This design was run with modified .lib files in place of the original ASAP7 PDK's. Gate delays, capacitances and power were changed (see the excerpt below), so these are not the results of the original ASAP7. The PDK's .lef, .gds and wire RC files are unchanged.

File: src/rtl/gate_share_arbiter.sv
// gate_share_arbiter: round-robin arbiter sharing one registered and2 slot among NREQ requesters.
// Optional GATE_ARB_LOCK_EN adds a lock input that re-grants the last winner for up to 4 grants.
module gate_share_arbiter #(
  parameter int NREQ = 4
) (
  input  logic                      clk,
  input  logic                      rst,
  input  logic [NREQ-1:0]           req,
  input  logic [NREQ-1:0]           a,
  input  logic [NREQ-1:0]           b,
  output logic [NREQ-1:0]           gnt,
  output logic                      c,
  output logic                      c_valid,
  output logic [$clog2(NREQ)-1:0]   c_id,
  output logic                      busy
`ifdef GATE_ARB_LOCK_EN
  ,input logic [NREQ-1:0]           lock
`endif
);
  localparam int IW = $clog2(NREQ);
  typedef enum logic [1:0] {IDLE, GRANT, EVAL} state_t;
  state_t state_q, state_d;
  logic [NREQ-1:0] gnt_q, gnt_d, cand;
  logic c_q, c_d, c_valid_q, c_valid_d, hold, found, is_g;
  logic [IW-1:0] c_id_q, c_id_d, last_q, last_d, win;
`ifdef GATE_ARB_LOCK_EN
  logic [2:0] streak_q, streak_d;
  assign hold = state_q == EVAL && lock[last_q] && req[last_q] && streak_q < 3'd4;
  assign streak_d = !is_g && found ? (hold ? streak_q + 3'd1 : 3'd1) : streak_q;
  always_ff @(posedge clk)
    if (rst) streak_q <= '0;
    else streak_q <= streak_d;
`else
  assign hold = 1'b0;
`endif
  assign is_g = state_q == GRANT;
  // the owner of the result just produced is excluded from the next search
  assign cand = state_q == EVAL ? req & ~(NREQ'(1) << last_q) : req;
  always_comb begin
    found = 1'b0;
    win = last_q;
    for (int i = 1; i <= NREQ; i++)
      if (!found && cand[(int'(last_q) + i) % NREQ]) begin
        found = 1'b1;
        win = IW'((int'(last_q) + i) % NREQ);
      end
    if (hold) begin
      found = 1'b1;
      win = last_q;
    end
  end
  always_comb begin
    state_d = is_g ? EVAL : found ? GRANT : IDLE;
    gnt_d = !is_g && found ? NREQ'(1) << win : '0;
    last_d = !is_g && found ? win : last_q;
    c_d = is_g & a[last_q] & b[last_q];
    c_valid_d = is_g;
    c_id_d = is_g ? last_q : '0;
  end
  always_ff @(posedge clk)
    if (rst) begin
      state_q <= IDLE;
      gnt_q <= '0;
      c_q <= 1'b0;
      c_valid_q <= 1'b0;
      c_id_q <= '0;
      last_q <= IW'(NREQ - 1);
    end else begin
      state_q <= state_d;
      gnt_q <= gnt_d;
      c_q <= c_d;
      c_valid_q <= c_valid_d;
      c_id_q <= c_id_d;
      last_q <= last_d;
    end
  assign gnt = gnt_q;
  assign c = c_q;
  assign c_valid = c_valid_q;
  assign c_id = c_id_q;
  assign busy = state_q != IDLE;
endmodule

File: config.mk
export PLATFORM = asap7
export DESIGN_NAME = gate_share_arbiter
export DESIGN_NICKNAME = d
export VERILOG_FILES = /design/src/rtl/gate_share_arbiter.sv
export SDC_FILE = /design/constraint.sdc
export NUM_CORES = 1
export LEC_CHECK = 0
export BC_NLDM_LIB_FILES = /design/modified/asap7sc7p5t_AO_RVT_FF_nldm_211120.lib /design/modified/asap7sc7p5t_INVBUF_RVT_FF_nldm_220122.lib /design/modified/asap7sc7p5t_OA_RVT_FF_nldm_211120.lib /design/modified/asap7sc7p5t_SIMPLE_RVT_FF_nldm_211120.lib /design/modified/asap7sc7p5t_SEQ_RVT_FF_nldm_220123.lib
export BUFFER_PORTS_ARGS = -buffer_cell BUFx3_ASAP7_75t_R
export CAP_MARGIN = 20
export CORE_MARGIN = 3
export CORE_UTILIZATION = 30
export CORNER = BC
export DETAILED_ROUTE_END_ITERATION = 16
export HOLD_SLACK_MARGIN = 15.0
export PLACE_DENSITY = 0.56
export SETUP_SLACK_MARGIN = 2.0
export SYNTH_ARGS = -nofsm -noshare
export SYNTH_HDL_FRONTEND = slang
export SYNTH_SLANG_ARGS = --single-unit
File: constraint.sdc
# times in ps, capacitances in fF
create_clock -name clk -period 196 [get_ports clk]
set_input_delay 19.6 -clock clk [delete_from_list [all_inputs] [get_ports clk]]
set_output_delay 19.6 -clock clk [all_outputs]
set_load 0.5 [all_outputs]
File: asap7_excerpts/config.mk
# Excerpt of asap7/config.mk
# A value set with ?= is a default, which the design's own settings replace.
export DONT_USE_CELLS          = *x1p*_ASAP7* *xp*_ASAP7*
export DONT_USE_CELLS          += SDF* ICG*
export IO_PLACER_H             ?= M4
export IO_PLACER_V             ?= M5
export MIN_ROUTING_LAYER       ?= M2
export MIN_CLK_ROUTING_LAYER   ?= M4
export MAX_ROUTING_LAYER       ?= M7
File: asap7_excerpts/tech.lef
# Excerpt of asap7/lef/asap7_tech_1x_201209.lef
LAYER M2
  TYPE ROUTING ;
  DIRECTION HORIZONTAL ;
  WIDTH 0.018 ;
  PITCH 0.045 0.036 ;
END M2
LAYER M3
  TYPE ROUTING ;
  DIRECTION VERTICAL ;
  PITCH 0.036 ;
  WIDTH 0.018 ;
END M3
LAYER M4
  TYPE ROUTING ;
  DIRECTION HORIZONTAL ;
  PITCH 0.048 ;
  WIDTH 0.024 ;
END M4
LAYER M5
  TYPE ROUTING ;
  DIRECTION VERTICAL ;
  PITCH 0.048 ;
  WIDTH 0.024 ;
END M5
LAYER M6
  TYPE ROUTING ;
  DIRECTION HORIZONTAL ;
  PITCH 0.064 ;
  WIDTH 0.032 ;
END M6
LAYER M7
  TYPE ROUTING ;
  DIRECTION VERTICAL ;
  PITCH 0.064 ;
  WIDTH 0.032 ;
  TYPE ROUTING ;
  DIRECTION VERTICAL ;
END M7
# Excerpt of asap7/lef/asap7sc7p5t_28_R_1x_220121a.lef
SITE asap7sc7p5t
  CLASS CORE ;
  SIZE 0.054 BY 0.270 ;
END asap7sc7p5t
File: asap7_excerpts/setRC.tcl
# Excerpt of asap7/setRC.tcl
# Resistance in kohm and capacitance in fF, per um of wire. Final timing uses extracted values instead.
set_layer_rc -layer M2 -resistance 4.62311E-02 -capacitance 1.84542E-01
set_layer_rc -layer M3 -resistance 3.63251E-02 -capacitance 1.53955E-01
set_layer_rc -layer M4 -resistance 2.03083E-02 -capacitance 1.89434E-01
set_layer_rc -layer M5 -resistance 1.93005E-02 -capacitance 1.71593E-01
set_layer_rc -layer M6 -resistance 1.18619E-02 -capacitance 1.76146E-01
set_layer_rc -layer M7 -resistance 1.25311E-02 -capacitance 1.47030E-01
set_wire_rc -signal -resistance 3.23151E-02 -capacitance 1.73323E-01
set_wire_rc -clock -resistance 5.13971E-02 -capacitance 1.44549E-01
File: asap7_excerpts/modified/cells.lib
/* modified .lib (not the original values) */
/* An excerpt, not the whole library; the values are the modified ones that the flow read. It holds,
   for a selection of cell families, the type with the most instances after synthesis (run 1). Some
   cells of the worst setup path after synthesis (run 1) are included. Some of that path's arcs have
   their delay table, with only the index points near the path's slews and loads. Where several
   tables fit an arc's edges, the slowest sets its delay; tables that set no delay on this path are
   left out. The other tables are samples, cut to their first index points. All files have the units
   and conditions of the first. Other cells, attributes and tables are omitted. */
/* /design/modified/asap7sc7p5t_AO_RVT_FF_nldm_211120.lib (modified) */
library (asap7sc7p5t_AO_RVT_FF_nldm_211120) {
  delay_model : table_lookup;
  capacitive_load_unit (1,ff);
  leakage_power_unit : "1pW";
  time_unit : "1ps";
  voltage_unit : "1V";
  input_threshold_pct_fall : 50;
  input_threshold_pct_rise : 50;
  nom_voltage : 0.77;
  output_threshold_pct_fall : 50;
  output_threshold_pct_rise : 50;
  slew_lower_threshold_pct_fall : 10;
  slew_lower_threshold_pct_rise : 10;
  slew_upper_threshold_pct_fall : 90;
  slew_upper_threshold_pct_rise : 90;
  lu_table_template (delay_template_7x7_x1) {
    variable_1 : input_net_transition;
    variable_2 : total_output_net_capacitance;
  }
  cell (AO21x1_ASAP7_75t_R) {
    area : 0.08748;
    leakage_power () {
      value : 54.9501;
    }
    pin (Y) {
      direction : output;
      function : "(A1 * A2) + (B)";
      max_capacitance : 46.08;
    }
    pin (A1) {
      direction : input;
      capacitance : 0.595208;
    }
    pin (A2) {
      direction : input;
      capacitance : 0.608806;
    }
    pin (B) {
      direction : input;
      capacitance : 0.609084;
    }
  }
  cell (AO221x2_ASAP7_75t_R) {
    area : 0.16038;
    pin (Y) {
      direction : output;
      function : "(A1 * A2) + (B1 * B2) + (C)";
      max_capacitance : 92.16;
      timing () {
        related_pin : "C";
        timing_sense : positive_unate;
        timing_type : combinational;
        when : "(A1 * !A2 * B1 * !B2)";
        cell_fall (delay_template_7x7_x1) {
          index_1 ("5, 10");
          index_2 ("1.44, 2.88");
          values ( \
            "30.7277, 34.27", \
            "32.0864, 35.6258" \
          );
        }
      }
    }
    pin (A1) {
      direction : input;
      capacitance : 0.502986;
    }
    pin (A2) {
      direction : input;
      capacitance : 0.469852;
    }
    pin (B1) {
      direction : input;
      capacitance : 0.547804;
    }
    pin (B2) {
      direction : input;
      capacitance : 0.515646;
    }
    pin (C) {
      direction : input;
      capacitance : 0.512638;
    }
  }
}
/* /design/modified/asap7sc7p5t_INVBUF_RVT_FF_nldm_220122.lib (modified) */
library (asap7sc7p5t_INVBUF_RVT_FF_nldm_211120) {
  lu_table_template (delay_template_7x7_x1) {
    variable_1 : input_net_transition;
    variable_2 : total_output_net_capacitance;
  }
  cell (BUFx6f_ASAP7_75t_R) {
    area : 0.1458;
    leakage_power () {
      value : 182.651;
    }
    pin (Y) {
      direction : output;
      function : "A";
      max_capacitance : 184.32;
      timing () {
        related_pin : "A";
        timing_sense : positive_unate;
        timing_type : combinational;
        cell_rise (delay_template_7x7_x1) {
          index_1 ("10, 20, 40");
          index_2 ("5.76, 11.52");
          values ( \
            "14.5898, 17.5309", \
            "17.1701, 20.1239", \
            "20.7264, 23.7543" \
          );
        }
      }
    }
    pin (A) {
      direction : input;
      capacitance : 0.959875;
    }
  }
  cell (INVx1_ASAP7_75t_R) {
    area : 0.04374;
    leakage_power () {
      value : 28.3761;
    }
    pin (Y) {
      direction : output;
      function : "!A";
      max_capacitance : 46.08;
    }
    pin (A) {
      direction : input;
      capacitance : 0.581159;
    }
  }
  cell (INVx4_ASAP7_75t_R) {
    area : 0.08748;
    pin (Y) {
      direction : output;
      function : "!A";
      max_capacitance : 184.32;
      timing () {
        related_pin : "A";
        timing_sense : negative_unate;
        timing_type : combinational;
        cell_fall (delay_template_7x7_x1) {
          index_1 ("5, 10, 20");
          index_2 ("2.88, 5.76");
          values ( \
            "4.38633, 6.05811", \
            "5.4463, 7.5174", \
            "6.8449, 9.5466" \
          );
        }
      }
    }
    pin (A) {
      direction : input;
      capacitance : 2.20431;
    }
  }
}
/* /design/modified/asap7sc7p5t_OA_RVT_FF_nldm_211120.lib (modified) */
library (asap7sc7p5t_OA_RVT_FF_nldm_211120) {
  lu_table_template (delay_template_7x7_x1) {
    variable_1 : input_net_transition;
    variable_2 : total_output_net_capacitance;
  }
  power_lut_template (power_template_7x7_x1) {
    variable_1 : input_transition_time;
    variable_2 : total_output_net_capacitance;
  }
  cell (OA211x2_ASAP7_75t_R) {
    area : 0.11664;
    leakage_power () {
      value : 152.719;
    }
    pin (Y) {
      direction : output;
      function : "(A1 * B * C) + (A2 * B * C)";
      max_capacitance : 92.16;
      timing () {
        related_pin : "C";
        timing_sense : positive_unate;
        timing_type : combinational;
        when : "(A1 * A2 * B)";
        cell_fall (delay_template_7x7_x1) {
          index_1 ("5, 10");
          index_2 ("1.44, 2.88");
          values ( \
            "25.7865, 28.5457", \
            "27.2371, 30.0089" \
          );
        }
      }
      internal_power () {
        related_pin : "C";
        when : "(!A1 * A2 * B)";
        rise_power (power_template_7x7_x1) {
          index_1 ("5, 10, 20");
          index_2 ("1.44, 2.88");
          values ( \
            "0.249127, 0.25564", \
            "0.246817, 0.253109", \
            "0.243949, 0.249265" \
          );
        }
      }
    }
    pin (A1) {
      direction : input;
      capacitance : 0.584459;
    }
    pin (A2) {
      direction : input;
      capacitance : 0.616053;
    }
    pin (B) {
      direction : input;
      capacitance : 0.471978;
    }
    pin (C) {
      direction : input;
      capacitance : 0.483042;
    }
  }
}
/* /design/modified/asap7sc7p5t_SIMPLE_RVT_FF_nldm_211120.lib (modified) */
library (asap7sc7p5t_SIMPLE_RVT_FF_nldm_250407) {
  lu_table_template (delay_template_7x7) {
    variable_1 : input_net_transition;
    variable_2 : total_output_net_capacitance;
  }
  power_lut_template (power_template_7x7) {
    variable_1 : input_transition_time;
    variable_2 : total_output_net_capacitance;
  }
  cell (AND2x2_ASAP7_75t_R) {
    area : 0.08748;
    cell_leakage_power : 97.7868;
    leakage_power () {
      value : 97.7868;
    }
    pin (Y) {
      direction : output;
      function : "(A * B)";
      max_capacitance : 92.16;
      internal_power () {
        related_pin : "B";
        rise_power (power_template_7x7) {
          index_1 ("5, 10");
          index_2 ("1.44, 2.88");
          values ( \
            "0.744941, 0.769818", \
            "0.733677, 0.755421" \
          );
        }
      }
    }
    pin (A) {
      direction : input;
      capacitance : 0.599459;
    }
    pin (B) {
      direction : input;
      capacitance : 0.611632;
    }
  }
  cell (AND3x1_ASAP7_75t_R) {
    area : 0.08748;
    pin (Y) {
      direction : output;
      function : "(A * B * C)";
      max_capacitance : 46.08;
      timing () {
        related_pin : "B";
        timing_sense : positive_unate;
        timing_type : combinational;
        cell_rise (delay_template_7x7) {
          index_1 ("40, 80, 160");
          index_2 ("0.72, 1.44");
          values ( \
            "22.2795, 24.9614", \
            "26.2325, 28.9676", \
            "31.7725, 34.6854" \
          );
        }
      }
    }
    pin (A) {
      direction : input;
      capacitance : 0.692521;
    }
    pin (B) {
      direction : input;
      capacitance : 0.649194;
    }
    pin (C) {
      direction : input;
      capacitance : 0.684142;
    }
  }
  cell (NAND2x1_ASAP7_75t_R) {
    area : 0.08748;
    cell_leakage_power : 52.5764;
    leakage_power () {
      value : 52.5764;
    }
    pin (Y) {
      direction : output;
      function : "(!A) + (!B)";
      max_capacitance : 46.08;
      timing () {
        related_pin : "A";
        timing_sense : negative_unate;
        timing_type : combinational;
        cell_rise (delay_template_7x7) {
          index_1 ("5, 10");
          index_2 ("0.72, 1.44");
          values ( \
            "6.2815, 7.90333", \
            "7.60912, 9.24064" \
          );
        }
      }
    }
    pin (A) {
      direction : input;
      capacitance : 0.841604;
    }
    pin (B) {
      direction : input;
      capacitance : 0.842829;
    }
  }
  cell (NOR2x1_ASAP7_75t_R) {
    area : 0.08748;
    cell_leakage_power : 40.8269;
    leakage_power () {
      value : 40.8269;
    }
    pin (Y) {
      direction : output;
      function : "(!A * !B)";
      max_capacitance : 46.08;
      timing () {
        related_pin : "A";
        timing_sense : negative_unate;
        timing_type : combinational;
        cell_rise (delay_template_7x7) {
          index_1 ("5, 10, 20");
          index_2 ("0.72, 1.44, 2.88");
          values ( \
            "6.31528, 8.07355, 11.5125", \
            "7.44964, 9.26403, 12.7202", \
            "8.91106, 11.0743, 14.9147" \
          );
        }
      }
    }
    pin (A) {
      direction : input;
      capacitance : 0.773502;
    }
    pin (B) {
      direction : input;
      capacitance : 0.783975;
    }
  }
  cell (OR3x1_ASAP7_75t_R) {
    area : 0.08748;
    cell_leakage_power : 97.561;
    leakage_power () {
      value : 97.561;
    }
    pin (Y) {
      direction : output;
      function : "(A) + (B) + (C)";
      max_capacitance : 46.08;
      timing () {
        related_pin : "A";
        timing_sense : positive_unate;
        timing_type : combinational;
        cell_rise (delay_template_7x7) {
          index_1 ("5, 10");
          index_2 ("0.72, 1.44");
          values ( \
            "7.18958, 8.68759", \
            "8.20238, 9.70229" \
          );
        }
      }
    }
    pin (A) {
      direction : input;
      capacitance : 0.529493;
    }
    pin (B) {
      direction : input;
      capacitance : 0.496681;
    }
    pin (C) {
      direction : input;
      capacitance : 0.523477;
    }
  }
}
/* /design/modified/asap7sc7p5t_SEQ_RVT_FF_nldm_220123.lib (modified) */
library (asap7sc7p5t_SEQ_RVT_FF_nldm_220123) {
  lu_table_template (delay_template_7x7) {
    variable_1 : input_net_transition;
    variable_2 : total_output_net_capacitance;
  }
  power_lut_template (passive_power_template_7x1) {
    variable_1 : input_transition_time;
  }
  cell (DFFHQNx1_ASAP7_75t_R) {
    area : 0.2916;
    leakage_power () {
      value : 180.838;
    }
    pin (QN) {
      direction : output;
      function : "IQN";
      max_capacitance : 46.08;
      timing () {
        related_pin : "CLK";
        timing_sense : non_unate;
        timing_type : rising_edge;
        cell_rise (delay_template_7x7) {
          index_1 ("5, 10");
          index_2 ("0.72, 1.44, 2.88");
          values ( \
            "33.7549, 37.0862, 42.5329", \
            "35.3278, 38.6193, 44.0722" \
          );
        }
      }
    }
    pin (CLK) {
      direction : input;
      capacitance : 0.53245;
      internal_power () {
        when : "(!D * !QN)";
        fall_power (passive_power_template_7x1) {
          index_1 ("5, 10");
          values ( \
            "0.832129, 0.825412" \
          );
        }
      }
    }
    pin (D) {
      direction : input;
      capacitance : 0.633777;
    }
    ff (IQN,IQNN) {
      clocked_on : "CLK";
      next_state : "!D";
    }
  }
}
# results with the modified .lib
After elaboration in Yosys (flattened, before gate mapping)
Index checks and enable logic that the tools add are counted.
{"block": "op_classes", "magnitude_cmp": 5, "bitwise": 10, "add_sub_neg": 4, "n_eq_ne": 2, "n_shift": 2, "muxes": 27, "reduce_logical": 16}
{"op": "3-bit by 4-bit less-than comparator with 1-bit output (second input constant)", "count": 4}
{"op": "1-bit two-way mux", "count": 15}
{"op": "2-bit OR reduction", "count": 7}
{"op": "1-bit binary-select mux with 2-bit select", "count": 6}
{"op": "2-bit two-way mux", "count": 5}
{"op": "1-bit by 2-bit << shifter with 4-bit output (first input constant)", "count": 2}
{"op": "2-bit by 1-bit adder with 2-bit output (second input constant)", "count": 2}
{"op": "2-bit adder (second input constant)", "count": 2}
{"op": "1-bit bitwise AND (first input constant)", "count": 4}
{"op": "4-bit bitwise AND", "count": 1}
{"op": "1-bit logical AND", "count": 4}
{"op": "1-bit logical NOT", "count": 4}
{"op": "4-bit two-way mux", "count": 1}
{"op": "4-bit NOT", "count": 1}
{"op": "2-bit by 3-bit less-than comparator with 1-bit output (second input constant)", "count": 1}
{"op": "1-bit bitwise AND", "count": 2}
{"op": "2-bit by 1-bit == test with 1-bit output (second input constant)", "count": 1}
{"op": "2-bit == test (second input constant)", "count": 1}
{"op": "1-bit NOT", "count": 2}
{"op": "2-bit nonzero test", "count": 1}
{"block": "word_totals", "reg_bits": 12, "out_inout_bits": 9, "elab_cells": 73, "inputBits": 14}

Longest topological paths before layout
Gate-level depths: netlist (run 1).
{"block": "depth", "word_depth": 20, "depth_mapped": 7, "ltp_nobuf": 5}

Worst setup path before layout (run 1)
No wires, ideal clock.
{"block": "synth_timing", "kind": "register to register", "from": "reg last_q[1]", "to": "reg gnt_q[0] (netlist: gnt[0])", "arrival_time_ps": 168.7, "path_stages_with_launch": 7, "setup_slack_ps": 11.9, "setup_ps": 15.4, "required_time_ps": 180.6, "cell_sequence": "DFFHQNx1 BUFx6f INVx4 OA211x2 AO221x2 AOI211x1 AND3x1"}
{"block": "synth_between", "elab_chain_len": 20, "elab_cells_between_ends": 38}
{"element": "start, declared", "line": "25", "rtl": "logic [IW-1:0] c_id_q, c_id_d, last_q, last_d, win;"}
{"element": "start signal, assigned", "line": "67", "rtl": "last_q <= IW'(NREQ - 1);"}
{"element": "start signal, assigned", "line": "74", "rtl": "last_q <= last_d;"}
{"element": "1-bit by 2-bit << shifter with 4-bit output", "line": "38", "rtl": "assign cand = state_q == EVAL ? req & ~(NREQ'(1) << last_q) : req;"}
{"element": "4-bit NOT", "line": "38"}
{"element": "4-bit bitwise AND", "line": "38"}
{"element": "4-bit two-way mux", "line": "38"}
{"element": "1-bit binary-select mux with 2-bit select", "line": "43", "rtl": "if (!found && cand[(int'(last_q) + i) % NREQ]) begin"}
{"element": "1-bit two-way mux (not written as such) (2 in series)", "line": "43"}
{"element": "1-bit two-way mux", "line": "43"}
{"element": "1-bit logical NOT", "line": "43"}
{"element": "[... 3 more ...]"}
{"element": "1-bit logical AND", "line": "43"}
{"element": "1-bit two-way mux", "line": "43"}
{"element": "1-bit logical NOT", "line": "43"}
{"element": "1-bit logical AND", "line": "43"}
{"element": "1-bit two-way mux", "line": "43"}
{"element": "1-bit logical AND", "line": "54", "rtl": "gnt_d = !is_g && found ? NREQ'(1) << win : '0;"}
{"element": "1-bit NOT (no line)"}
{"element": "2-bit OR reduction (no line)"}
{"element": "end signal, assigned", "line": "70", "rtl": "gnt_q <= gnt_d;"}
{"element": "end, declared", "line": "23", "rtl": "logic [NREQ-1:0] gnt_q, gnt_d, cand;"}
Several ways; a longest one is shown, not always the timed one. The select of a mux whose other input is x is not followed.
A chain may end at the register's enable or synchronous reset.

Worst setup path in the final report (run 1)
{"block": "layout_timing", "from": "reg last_q[1]", "to": "reg last_q[0]"}
{"block": "layout_between", "elab_chain_len": 18, "elab_cells_between_ends": 35}
{"element": "1-bit by 2-bit << shifter with 4-bit output", "line": "38"}
{"element": "4-bit NOT", "line": "38"}
{"element": "4-bit bitwise AND", "line": "38"}
{"element": "4-bit two-way mux", "line": "38"}
{"element": "1-bit binary-select mux with 2-bit select", "line": "43"}
{"element": "1-bit two-way mux (not written as such) (2 in series)", "line": "43"}
{"element": "1-bit two-way mux", "line": "43"}
{"element": "1-bit logical NOT", "line": "43"}
{"element": "1-bit logical AND", "line": "43"}
{"element": "1-bit two-way mux", "line": "43"}
{"element": "1-bit logical NOT", "line": "43"}
{"element": "1-bit logical AND", "line": "43"}
{"element": "1-bit two-way mux", "line": "43"}
{"element": "1-bit logical NOT", "line": "43"}
{"element": "1-bit logical AND", "line": "43"}
{"element": "1-bit two-way mux", "line": "43"}
{"element": "1-bit logical AND", "line": "55", "rtl": "last_d = !is_g && found ? win : last_q;"}
Several ways; a longest one is shown, not always the timed one. The select of a mux whose other input is x is not followed.

The excerpt's cells in the synthesized netlist (run 1)
{"cell_type": "INVx1", "count": 13, "area_um2": 0.569}
{"cell_type": "DFFHQNx1", "count": 11, "area_um2": 3.208}
{"cell_type": "AND2x2", "count": 8, "area_um2": 0.700}
{"cell_type": "OA211x2", "count": 5, "area_um2": 0.583}
{"cell_type": "AND3x1", "count": 5, "area_um2": 0.437}
{"cell_type": "NOR2x1", "count": 5, "area_um2": 0.437}
{"cell_type": "AO21x1", "count": 4, "area_um2": 0.350}
{"cell_type": "NAND2x1", "count": 3, "area_um2": 0.262}
{"cell_type": "BUFx6f", "count": 2, "area_um2": 0.292}
{"cell_type": "OR3x1", "count": 2, "area_um2": 0.175}
{"cell_type": "AO221x2", "count": 1, "area_um2": 0.160}
{"cell_type": "INVx4", "count": 1, "area_um2": 0.087}
{"cell_type": "types not in the excerpt (11)", "count": 14, "area_um2": 2.158}
{"cell_type": "total", "count": 74, "area_um2": 9.419}

Worst setup path after synthesis (run 1), arc by arc
No wires, ideal clock.
{"block": "synth_launch", "kind": "register to register", "launch_clk_at_ps": 0.0}
{"cell_type": "DFFHQNx1", "arc": "CLK -> QN", "edge_in_out": "rise -> rise", "input_transition_ps": 0.0, "fanout": 1, "load_cap_fF": 0.96, "cell_delay_ps": 33.3, "t_out_ps": 33.3}
{"cell_type": "BUFx6f", "arc": "A -> Y", "edge_in_out": "rise -> rise", "input_transition_ps": 14.2, "fanout": 9, "load_cap_fF": 6.67, "cell_delay_ps": 16.1, "t_out_ps": 49.4}
{"cell_type": "INVx4", "arc": "A -> Y", "edge_in_out": "rise -> fall", "input_transition_ps": 10.3, "fanout": 7, "load_cap_fF": 5.08, "cell_delay_ps": 7.1, "t_out_ps": 56.5}
{"cell_type": "OA211x2", "arc": "C -> Y", "edge_in_out": "fall -> fall", "input_transition_ps": 8.5, "fanout": 1, "load_cap_fF": 0.51, "cell_delay_ps": 25.0, "t_out_ps": 81.5}
{"cell_type": "AO221x2", "arc": "C -> Y", "edge_in_out": "fall -> fall", "input_transition_ps": 8.5, "fanout": 3, "load_cap_fF": 2.52, "cell_delay_ps": 34.3, "t_out_ps": 115.9}
{"cell_type": "AOI211x1", "arc": "A2 -> Y", "edge_in_out": "fall -> rise", "input_transition_ps": 15.8, "fanout": 6, "load_cap_fF": 4.19, "cell_delay_ps": 29.8, "t_out_ps": 145.6}
{"cell_type": "AND3x1", "arc": "B -> Y", "edge_in_out": "rise -> rise", "input_transition_ps": 51.0, "fanout": 1, "load_cap_fF": 0.63, "cell_delay_ps": 23.0, "t_out_ps": 168.7}
{"block": "synth_capture", "arrival_time_ps": 168.7, "required_time_ps": 180.6, "setup_slack_ps": 11.9}

# results with the modified .lib
==> flow_metrics.env, run 1 <==
export IMPL_crit_path_start_kind="register"
export IMPL_setup_worst_path_class="register to register"
export IMPL_synth_sequential_area_ratio_pct=34.1
export IMPL_design_die_area_sq_um=135
export IMPL_comb_power_share_pct=41.8
export IMPL_synth_cell_types=23
export IMPL_grt_usage_pct=2.06
export IMPL_power_density_cell_area_nw_per_um2=26200
export IMPL_holdWs_ps=22.2
export IMPL_vdd_ir_drop_max_mv=9.58
export IMPL_ys_top_cells_by_area="DFFHQNx1 34%, AND2x2 7.4%, OA211x2 6.2%"
export IMPL_run_status="finished clean"
export IMPL_dr_first_iter_drc_count=28
export IMPL_clk_pin_slew_ps=16
export IMPL_post_route_cells_drive_above_1_share_pct=51.5
export IMPL_unrepaired_setup_endpoints_after_global_routing="false"
export IMPL_crit_fanout=7
export IMPL_hold_path_class="primary input to register"
export IMPL_grt_ovfl_total=0
export IMPL_core_rowCount=19
export IMPL_ys_warnings_count=1
export IMPL_clkLatencyLatePin_ps=29
export IMPL_drt_wl_total_um=216
export IMPL_cts_inserted_buffers=3
export IMPL_final_max_slew_viol_count=0
export IMPL_synth_largest_type_area_fraction_pct=34.1
export IMPL_postSynthCellCount=74
export IMPL_vias=682
export IMPL_vias_in_the_first_global_route=706
export IMPL_timing_slew_headroom_pct=89.7
export IMPL_drt_first_pass_iters=2
export IMPL_p_sw_share_pct=28.4
export IMPL_synth_area_sq_um=9.42
export IMPL_final_antenna_net_count=0
export IMPL_grt_start_max_net_pins=10
export IMPL_starting_density_of_the_core_pct=33.0
export IMPL_synth_async_reset_ratio_pct=0
export IMPL_maxCapViolCount=0
export IMPL_clock_tree_from_tritoncts="done"
export IMPL_ys_dominant_reg_cell="DFFHQNx1"
export IMPL_via_per_inst=4.84
export IMPL_grt_first_pass_wirelength_um=338
export IMPL_floorplan_core_area_sq_um=28.5
export IMPL_synthesized_area_per_cell_sq_um=0.127
export IMPL_timing_critical_path_to_type="register"
export IMPL_die_h_um=11.6
export IMPL_static_leakage_power_uw=0.00717
export IMPL_dieWidth_um=11.6
export IMPL_globalplace_congestion=0.446
export IMPL_n_antenna_cell=0
export IMPL_detail_route_drc_violations=0
export IMPL_clock_tree_buffer_depth=2
export IMPL_power_frac_seq_pct=40.0
export IMPL_final_setup_viol_count=0
export IMPL_synth_seq_cells=11
export IMPL_period_utilization_pct=94.6
export IMPL_syn_nets=88
export IMPL_worst_ep_arrival_time_ps=204
export IMPL_n_fill_cell=168
export IMPL_layout_overhead_on_the_synthesized_area_pct=36.2
export IMPL_h_tree_depth=1
export IMPL_cts_num_sinks=11
export IMPL_placement_io_buffers=22
export IMPL_timing_hold_violations_final=0
export IMPL_power_report_internal_total_uw=241
export IMPL_p_switching_uw=95.5
export IMPL_totalNegativeSetupSlack_ps=0
export IMPL_pin_count=23
export IMPL_share_of_the_core_filled_with_cells_pct=45.0
export IMPL_synth_top_area_cell="DFFHQNx1"
export IMPL_wl_per_cell_um=1.53
export IMPL_reg2reg_depth=7
export IMPL_achievable_frequency_mhz=5390
export IMPL_clock_root_buffer="BUFx2"
export IMPL_post_dp_hpwl_um=192
export IMPL_transition_time_of_the_tightest_slew_check_pin_ps=33.0
export IMPL_worstPathRequired_ps=214
export IMPL_min_path_cells=3
export IMPL_timing_clock_skew_ps=1.80
export IMPL_share_clk_of_total_power_pct=18.1
export IMPL_fin_crit_ps=185
export IMPL_finish_net_count=118
-- power by group through the flow --
stage	clock network (uW)	logic [uW]	registers, uW
5_1_grt	66.2	147	135
4_1_cts	62.6	143	135
6_report	60.9	141	135
3_3_place_gp	0	140	136
3_5_place_dp	0	139	137
2_1_floorplan	0	123	129
-- sequential cells by signal (all words and copies together), names as in the netlist --
register and cells:
gnt 4, c_id 2, last_q 2, state_q 2, c 1
-- final timing paths --
path                                             start                endpoint  slack (ps)
worst max-delay path            last_q[1]$_SDFFE_PP1P_  last_q[0]$_SDFFE_PP1P_          11
worst min-delay path                              a[0]            c$_SDFF_PP0_          22
worst max register to register  last_q[1]$_SDFFE_PP1P_  last_q[0]$_SDFFE_PP1P_          11
worst min register to register   state_q[1]$_SDFF_PP0_   state_q[1]$_SDFF_PP0_          48
-- area by class of cell --
type	count	area [sq um]	share of cell area, %
multi-input cells	45	4.94	38.5
well taps	38	1.11	8.64
clock buffers	4	0.335	2.61
inverters	15	0.714	5.57
repair buffers	28	2.49	19.4
flip-flops and latches	11	3.24	25.2
-- through the flow --
| stage | cell area [sq um] | setup WS (ps) | cells | total power (uW) |
|---|---|---|---|---|
| final | 12.8 | 10.6 | 141 | 336 |
| after global routing | 12.8 | 4.27 | 141 | 349 |
| after CTS | 12.8 | 11.3 | 141 | 340 |
| after detailed placement | 12.2 | 0.0243 | 135 | 276 |
| after global placement | 12.2 | 4.27 | 135 | 276 |
| after floorplan | 9.42 | 11.9 | 74 | 252 |
-- cell usage after synthesis, drive strengths merged, types with 2 or more instances --
| library cell | instances |
|---|---|
| AOI211 | 2 |
| BUF | 3 |
| OR3 | 2 |
| AO21 | 4 |
| AOI21 | 2 |
| OA211 | 5 |
| AO211 | 2 |
| DFFHQN | 11 |
| INV | 15 |
| AND2 | 8 |
| NAND2 | 3 |
| AND3 | 5 |
| NOR2 | 5 |
-- critical path: stages (launching register included) --
cell	delay (ps)
DFFHQNx2	54
INVx4	7
BUFx3	17
AND4x1	22
AO211x2	25
AOI211x1	17
BUFx6f	18
AOI22x1	13
-- cells in the final DEF (no fill, tap or decap), types with 2 or more instances in the layout --
master / instances
AND2x2: 8
AND3x1: 5
AO211x2: 2
AO21x1: 4
AOI211x1: 2
AOI21x1: 2
BUFx2: 4
BUFx3: 26
DFFHQNx1: 9
DFFHQNx2: 2
INVx1: 13
NAND2x1: 3
NOR2x1: 5
OA211x2: 5
OR3x1: 2
-- per-layer routing --
metal / part of all wire [%] / up-vias / wire length (um) / track usage, %
M1: - / 309 / - / -
M5: 14 / 0 / 31 / 2.36
M7: 0 / - / 0 / 0
M6: 0 / 0 / 0 / 0
M4: 12 / 18 / 25 / 1.37
M2: 32 / 319 / 69 / 3.24
M3: 42 / 36 / 90 / 3.42
-- repair_timing --
item,4_1_cts,5_1_grt
hold buffers,1,0
setup buffers,1,0
resized for setup,2,0
endpoints found under the hold margin,2,0
endpoints found under the setup margin,1,0
-- logic make-up after synthesis --
| kind of cell | Yosys count | share of synthesized area [%] |
|---|---|---|
| AND/OR/NAND/NOR | 25 | 23.7 |
| flip-flops | 11 | 34.1 |
| buffers and inverters | 18 | 13.5 |
| AO/OA/AOI/OAI | 20 | 28.8 |
No activity file was read; power rests on OpenSTA's default activity.
==> run 2: changes to the inputs <==
CORE_UTILIZATION = 50   (was 30)
PLACE_DENSITY = 0.82   (was 0.56)
# results with the modified .lib
==> flow_metrics.env, run 2 (synthesized netlist as in run 1, its figures left out) <==
export IMPL_power_density_cell_area_nw_per_um2=26700
export IMPL_totalNegativeSetupSlack_ps=0
export IMPL_vias=745
export IMPL_final_antenna_net_count=0
export IMPL_setup_worst_path_class="register to register"
export IMPL_dpl_cell_count=128
export IMPL_vdd_ir_drop_max_mv=6.38
export IMPL_pin_count=23
export IMPL_timing_reg2reg_setup_slack_ps=7
export IMPL_timing_critical_path_to_type="register"
export IMPL_drt_first_pass_iters=3
export IMPL_fin_crit_ps=189
export IMPL_final_cell_mix="29 x BUFx3, 13 x INVx1, 9 x DFFHQNx1"
export IMPL_post_route_cells_drive_above_1_share_pct=52.4
export IMPL_grt_usage_pct=2.51
export IMPL_starting_density_of_the_core_pct=54.5
export IMPL_crit_path_start_kind="register"
export IMPL_timing_hold_violations_final=0
export IMPL_vias_in_the_first_global_route=771
export IMPL_final_setup_viol_count=0
export IMPL_drt_wl_total_um=221
export IMPL_grt_first_pass_wirelength_um=338
export IMPL_transition_time_of_the_tightest_slew_check_pin_ps=33.7
export IMPL_detail_route_drc_violations=0
export IMPL_h_tree_depth=1
export IMPL_placement_cell_area_sq_um=12.1
export IMPL_final_max_slew_viol_count=0
export IMPL_period_utilization_pct=96.4
export IMPL_final_design_area_no_fill_sq_um=12.7
export IMPL_largest_register_ff_count=4
export IMPL_dr_first_iter_drc_count=20
export IMPL_design_die_area_sq_um=107
export IMPL_placement_io_buffers=22
export IMPL_static_leakage_power_uw=0.00722
export IMPL_timing_slew_headroom_pct=89.5
export IMPL_via_per_inst=5.52
export IMPL_crit_fanout=7
export IMPL_post_dp_hpwl_um=192
export IMPL_globalplace_congestion=0.486
export IMPL_finish_net_count=120
export IMPL_worst_ep_arrival_time_ps=209
export IMPL_clkLatencyLatePin_ps=29
export IMPL_maxCapViolCount=0
export IMPL_layoutNonFillerInstCount=135
export IMPL_layout_overhead_on_the_synthesized_area_pct=35.0
export IMPL_commonest_non_fill_non_tap_cell_in_the_layout="BUFx3"
export IMPL_clk_pin_slew_ps=16
export IMPL_clock_root_buffer="BUFx2"
export IMPL_timing_clock_skew_ps=1.95
export IMPL_wl_per_cell_um=1.64
export IMPL_floorplan_core_area_sq_um=17.3
export IMPL_clock_tree_from_tritoncts="done"
export IMPL_cts_inserted_buffers=3
export IMPL_dieWidth_um=10.3
export IMPL_grt_ovfl_total=0
export IMPL_cts_num_sinks=11
export IMPL_holdWs_ps=22.3
export IMPL_unrepaired_setup_endpoints_after_global_routing="false"
export IMPL_worstPathRequired_ps=216
export IMPL_die_h_um=10.3
export IMPL_n_antenna_cell=0
export IMPL_grt_start_max_net_pins=11
export IMPL_hold_path_class="primary input to register"
export IMPL_achievable_frequency_mhz=5300
export IMPL_core_rowCount=15
export IMPL_clock_tree_buffer_depth=2
export IMPL_run_status="finished clean"
==> run 2: cell count changes in the layout (fill, tap and decap cells not counted) <==
cell    delta
BUFx6f     -1
BUFx3      +3
==> run 2: layout make-up <==
cell class	count	area, sq um
fill	101	4.56
inverter	15	0.714
clock buffer	4	0.335
sequential	11	3.24
multi-input combinational	45	4.94
timing repair buffer	30	2.61
tap	30	0.875
==> run 2: power breakdown <==
group          leakage (uW)  switching, uW  total, uW  internal (uW)
clock              0.000160           27.9       60.5           32.7
sequential          0.00214           12.6        135            122
combinational       0.00492           55.9        144           87.7
==> run 2: path summary, 6_finish.rpt <==
| path | startpoint | endpoint | depth (start not counted) |
|---|---|---|---|
| min reg2reg | state_q[1]$_SDFF_PP0_ | state_q[1]$_SDFF_PP0_ | 1 |
| max reg2reg | last_q[1]$_SDFFE_PP1P_ | last_q[0]$_SDFFE_PP1P_ | 7 |
| max | last_q[1]$_SDFFE_PP1P_ | last_q[0]$_SDFFE_PP1P_ | 7 |
| min | a[0] | c$_SDFF_PP0_ | 3 |
==> run 2: critical path, cell delays in order (launching register included) <==
cell,delay [ps]
DFFHQNx2,54
INVx4,7
BUFx3,17
AND4x1,23
AO211x2,26
AOI211x1,19
BUFx3,19
AOI22x1,13
==> run 2: per-stage QoR <==
step	total power [uW]	utilization, %	setup slack (ps)
4_1_cts	340	73.4	7.11
3_5_place_dp	278	70.0	-2.43
3_3_place_gp	276	70.0	2.25
2_1_floorplan	252	-	11.9
6_report	339	73.6	7.15
5_1_grt	350	73.6	3.25
==> run 2: timing repair <==
item | CTS | global route
pin swaps | 0 | 0
endpoints found under the setup margin | 3 | 1
gates resized for setup | 0 | 2
endpoints found under the hold margin | 2 | 0
gates cloned | 0 | 0
hold buffers | 1 | 0
setup buffers | 2 | 0
==> run 2: layer usage <==
metal	routed length, um	track usage (%)	vias to the layer above
M1	-	-	313
M2	65	3.38	372
M3	105	5.01	41
M4	29	2.29	19
M5	21	1.75	0
M6	0	0	0
M7	0	0	-
==> run 3: changes to the inputs <==
ABC_AREA = 1   (was default)
CORE_UTILIZATION = 52   (was 50)
PLACE_DENSITY = 0.8   (was 0.82)
# results with the modified .lib
==> flow_metrics.env, run 3 <==
export IMPL_cts_num_sinks=11
export IMPL_detailroute_wirelength_m4_um=23
export IMPL_crit_start="last_q[0]$_SDFFE_PP1P_"
export IMPL_hold_path_class="primary input to register"
export IMPL_synth_most_common_cell="NAND2x1"
export IMPL_vdd_ir_drop_max_mv=23.6
export IMPL_sequential_cell_area_in_the_final_layout_sq_um=3.21
export IMPL_final_cell_mix="29 x NAND2x1, 24 x BUFx3, 19 x INVx1"
export IMPL_vias=995
export IMPL_grt_first_pass_wirelength_um=466
export IMPL_cts_resized=0
export IMPL_dpl_cell_count=189
export IMPL_largest_register_ff_count=4
export IMPL_h_tree_depth=1
export IMPL_synth_area_sq_um=15.7
export IMPL_synth_sequential_area_ratio_pct=20.5
export IMPL_via_per_inst=5.10
export IMPL_clock_tree_from_tritoncts="done"
export IMPL_synth_cell_types=21
export IMPL_synthesized_area_per_cell_sq_um=0.121
export IMPL_synth_commonest_cells="29 x NAND2x1, 19 x INVx1, 16 x NOR2x1"
export IMPL_core_rowCount=19
export IMPL_crit_path_max_incr_delay_ps=38
export IMPL_postSynthCellCount=130
export IMPL_achievable_frequency_mhz=5780
export IMPL_finish_net_count=172
export IMPL_floorplan_core_area_sq_um=28.0
export IMPL_post_route_cells_drive_above_1_share_pct=38.2
export IMPL_grt_ovfl_total=0
export IMPL_vias_in_the_first_global_route=1046
export IMPL_static_leakage_power_uw=0.0107
export IMPL_route_m3_wl_um=132
export IMPL_startpoint_of_the_worst_slack_reg_to_reg_timing_path="last_q[0]$_SDFFE_PP1P_"
export IMPL_clk_pin_slew_ps=15
export IMPL_ys_warnings_count=1
export IMPL_crit_path_top_delay_cell="DFFHQNx1"
export IMPL_reg2reg_depth=10
export IMPL_run_status="finished clean"
export IMPL_cts_inserted_buffers=3
export IMPL_n_antenna_cell=0
export IMPL_timing_critical_path_to_type="register"
export IMPL_detail_route_drc_violations=0
export IMPL_clkLatencyLatePin_ps=29
export IMPL_synth_top_area_cell="DFFHQNx1"
export IMPL_pin_count=23
export IMPL_ys_dominant_reg_cell="DFFHQNx1"
export IMPL_drt_wl_total_um=285
export IMPL_power_density_cell_area_nw_per_um2=44200
export IMPL_commonest_non_fill_non_tap_cell_in_the_layout="NAND2x1"
export IMPL_synth_seq_cells=11
export IMPL_clock_root_buffer="BUFx2"
export IMPL_holdBufCountCts=2
export IMPL_dieWidth_um=11.5
export IMPL_transition_time_of_the_tightest_slew_check_pin_ps=41.0
export IMPL_worstPathRequired_ps=217
export IMPL_starting_density_of_the_core_pct=56.0
export IMPL_n_fill_cell=148
export IMPL_timing_hold_violations_final=0
export IMPL_final_max_slew_viol_count=0
export IMPL_crit_path_cell_trace="BUFx6f > XOR2x2 > NAND2x2 > NAND2x2 > NOR2x1 > NAND2x1 > NAND2x1 > NOR2x2 > NOR2x2 > NOR3x1"
export IMPL_post_dp_hpwl_um=252
export IMPL_ys_top_cells_by_area="DFFHQNx1 20%, NAND2x1 16%, NAND2x2 10%"
export IMPL_timing_slew_headroom_pct=87.2
export IMPL_placement_io_buffers=22
export IMPL_grt_start_max_net_pins=16
export IMPL_synth_largest_type_area_fraction_pct=20.5
export IMPL_setup_worst_path_class="register to register"
export IMPL_period_utilization_pct=88.2
export IMPL_total_power_uw=829
export IMPL_crit_fanout=15
export IMPL_worst_ep_arrival_time_ps=194
export IMPL_unrepaired_setup_endpoints_after_global_routing="false"
export IMPL_totalNegativeSetupSlack_ps=0
export IMPL_timing_rr_end="gnt[3]$_SDFF_PP0_"
export IMPL_synth_async_reset_ratio_pct=0
export IMPL_die_h_um=11.5
export IMPL_critPathCapture="gnt[3]$_SDFF_PP0_"
export IMPL_route_layer_m2_wl_um=112
export IMPL_crit_path_start_kind="register"
export IMPL_layoutNonFillerInstCount=195
export IMPL_wl_per_cell_um=1.46
export IMPL_dr_first_iter_drc_count=14
export IMPL_fin_crit_ps=173
export IMPL_drt_first_pass_iters=2
export IMPL_maxCapViolCount=0
export IMPL_cts_setup_buffers=0
export IMPL_multiInputGateArea_sq_um=10.7
export IMPL_final_antenna_net_count=0
export IMPL_grt_usage_pct=2.67
export IMPL_syn_nets=144
export IMPL_clock_tree_buffer_depth=2
export IMPL_globalplace_congestion=0.458
export IMPL_timing_clock_skew_ps=1.48
export IMPL_design_die_area_sq_um=132
export IMPL_final_setup_viol_count=0
export IMPL_timing_reg2reg_setup_slack_ps=23
export IMPL_layout_overhead_on_the_synthesized_area_pct=19.7
run 3: layout make-up:
cell class              count  area share [%]
repair buffers             27            12.7
inverters                  22            5.59
multi-input cells          93            56.9
flip-flops and latches     11            17.1
well taps                  38            5.91
clock buffers               4            1.79
run 3: worst min path at each step:
stage / from / end / slack, ps / depth (start not counted)
5_1_grt: rst / last_q[1]$_SDFFE_PP1P_ / 19 / 4
3_3_place_gp: rst / state_q[1]$_SDFF_PP0_ / 34 / 2
2_1_floorplan: rst / state_q[1]$_SDFF_PP0_ / 33 / 2
3_5_place_dp: rst / state_q[1]$_SDFF_PP0_ / 33 / 2
6_report: rst / last_q[1]$_SDFFE_PP1P_ / 19 / 4
4_1_cts: rst / last_q[1]$_SDFFE_PP1P_ / 19 / 4
run 3: worst max-delay path, delay by kind of cell (launching register included):
kind	cells	cell delay [ps]
XOR/XNOR	1	30
buffers and inverters	1	19
flip-flops	1	38
AND/OR/NAND/NOR	8	72
run 3: cell families (layout without fill, tap and decap cells):
group	count (synthesis)	after routing	synth area share (%)
XOR/XNOR	2	2	2.14
AO/OA/AOI/OAI	3	3	2.05
flip-flops	11	11	20.5
buffers and inverters	26	53	11.4
AND/OR/NAND/NOR	88	88	63.9
run 3: power breakdown:
group	internal, uW	switching (uW)
Combinational	262	332
Sequential	160	14.1
Clock	32.6	27.6
Total	455	374
run 3: stage by stage:
stage	setup WS (ps)	hold slack, ps	utilization, %	cell area (sq um)
global route	16.3	19.3	67.1	18.8
finish	23.1	19.1	67.1	18.8
CTS	24.0	19.0	67.1	18.8
global placement	22.9	33.6	65.3	18.3
floorplan	29.3	33.5	-	15.7
detailed placement	21.5	33.4	65.3	18.3
run 3: layer usage:
layer,part of all wire [%],GRT usage [%],vias up
M2,39,5.24,503
M7,0,0,-
M4,8.1,0.892,11
M6,0,0,0
M1,-,-,438
M3,46,5.29,43
M5,6.0,1.62,0
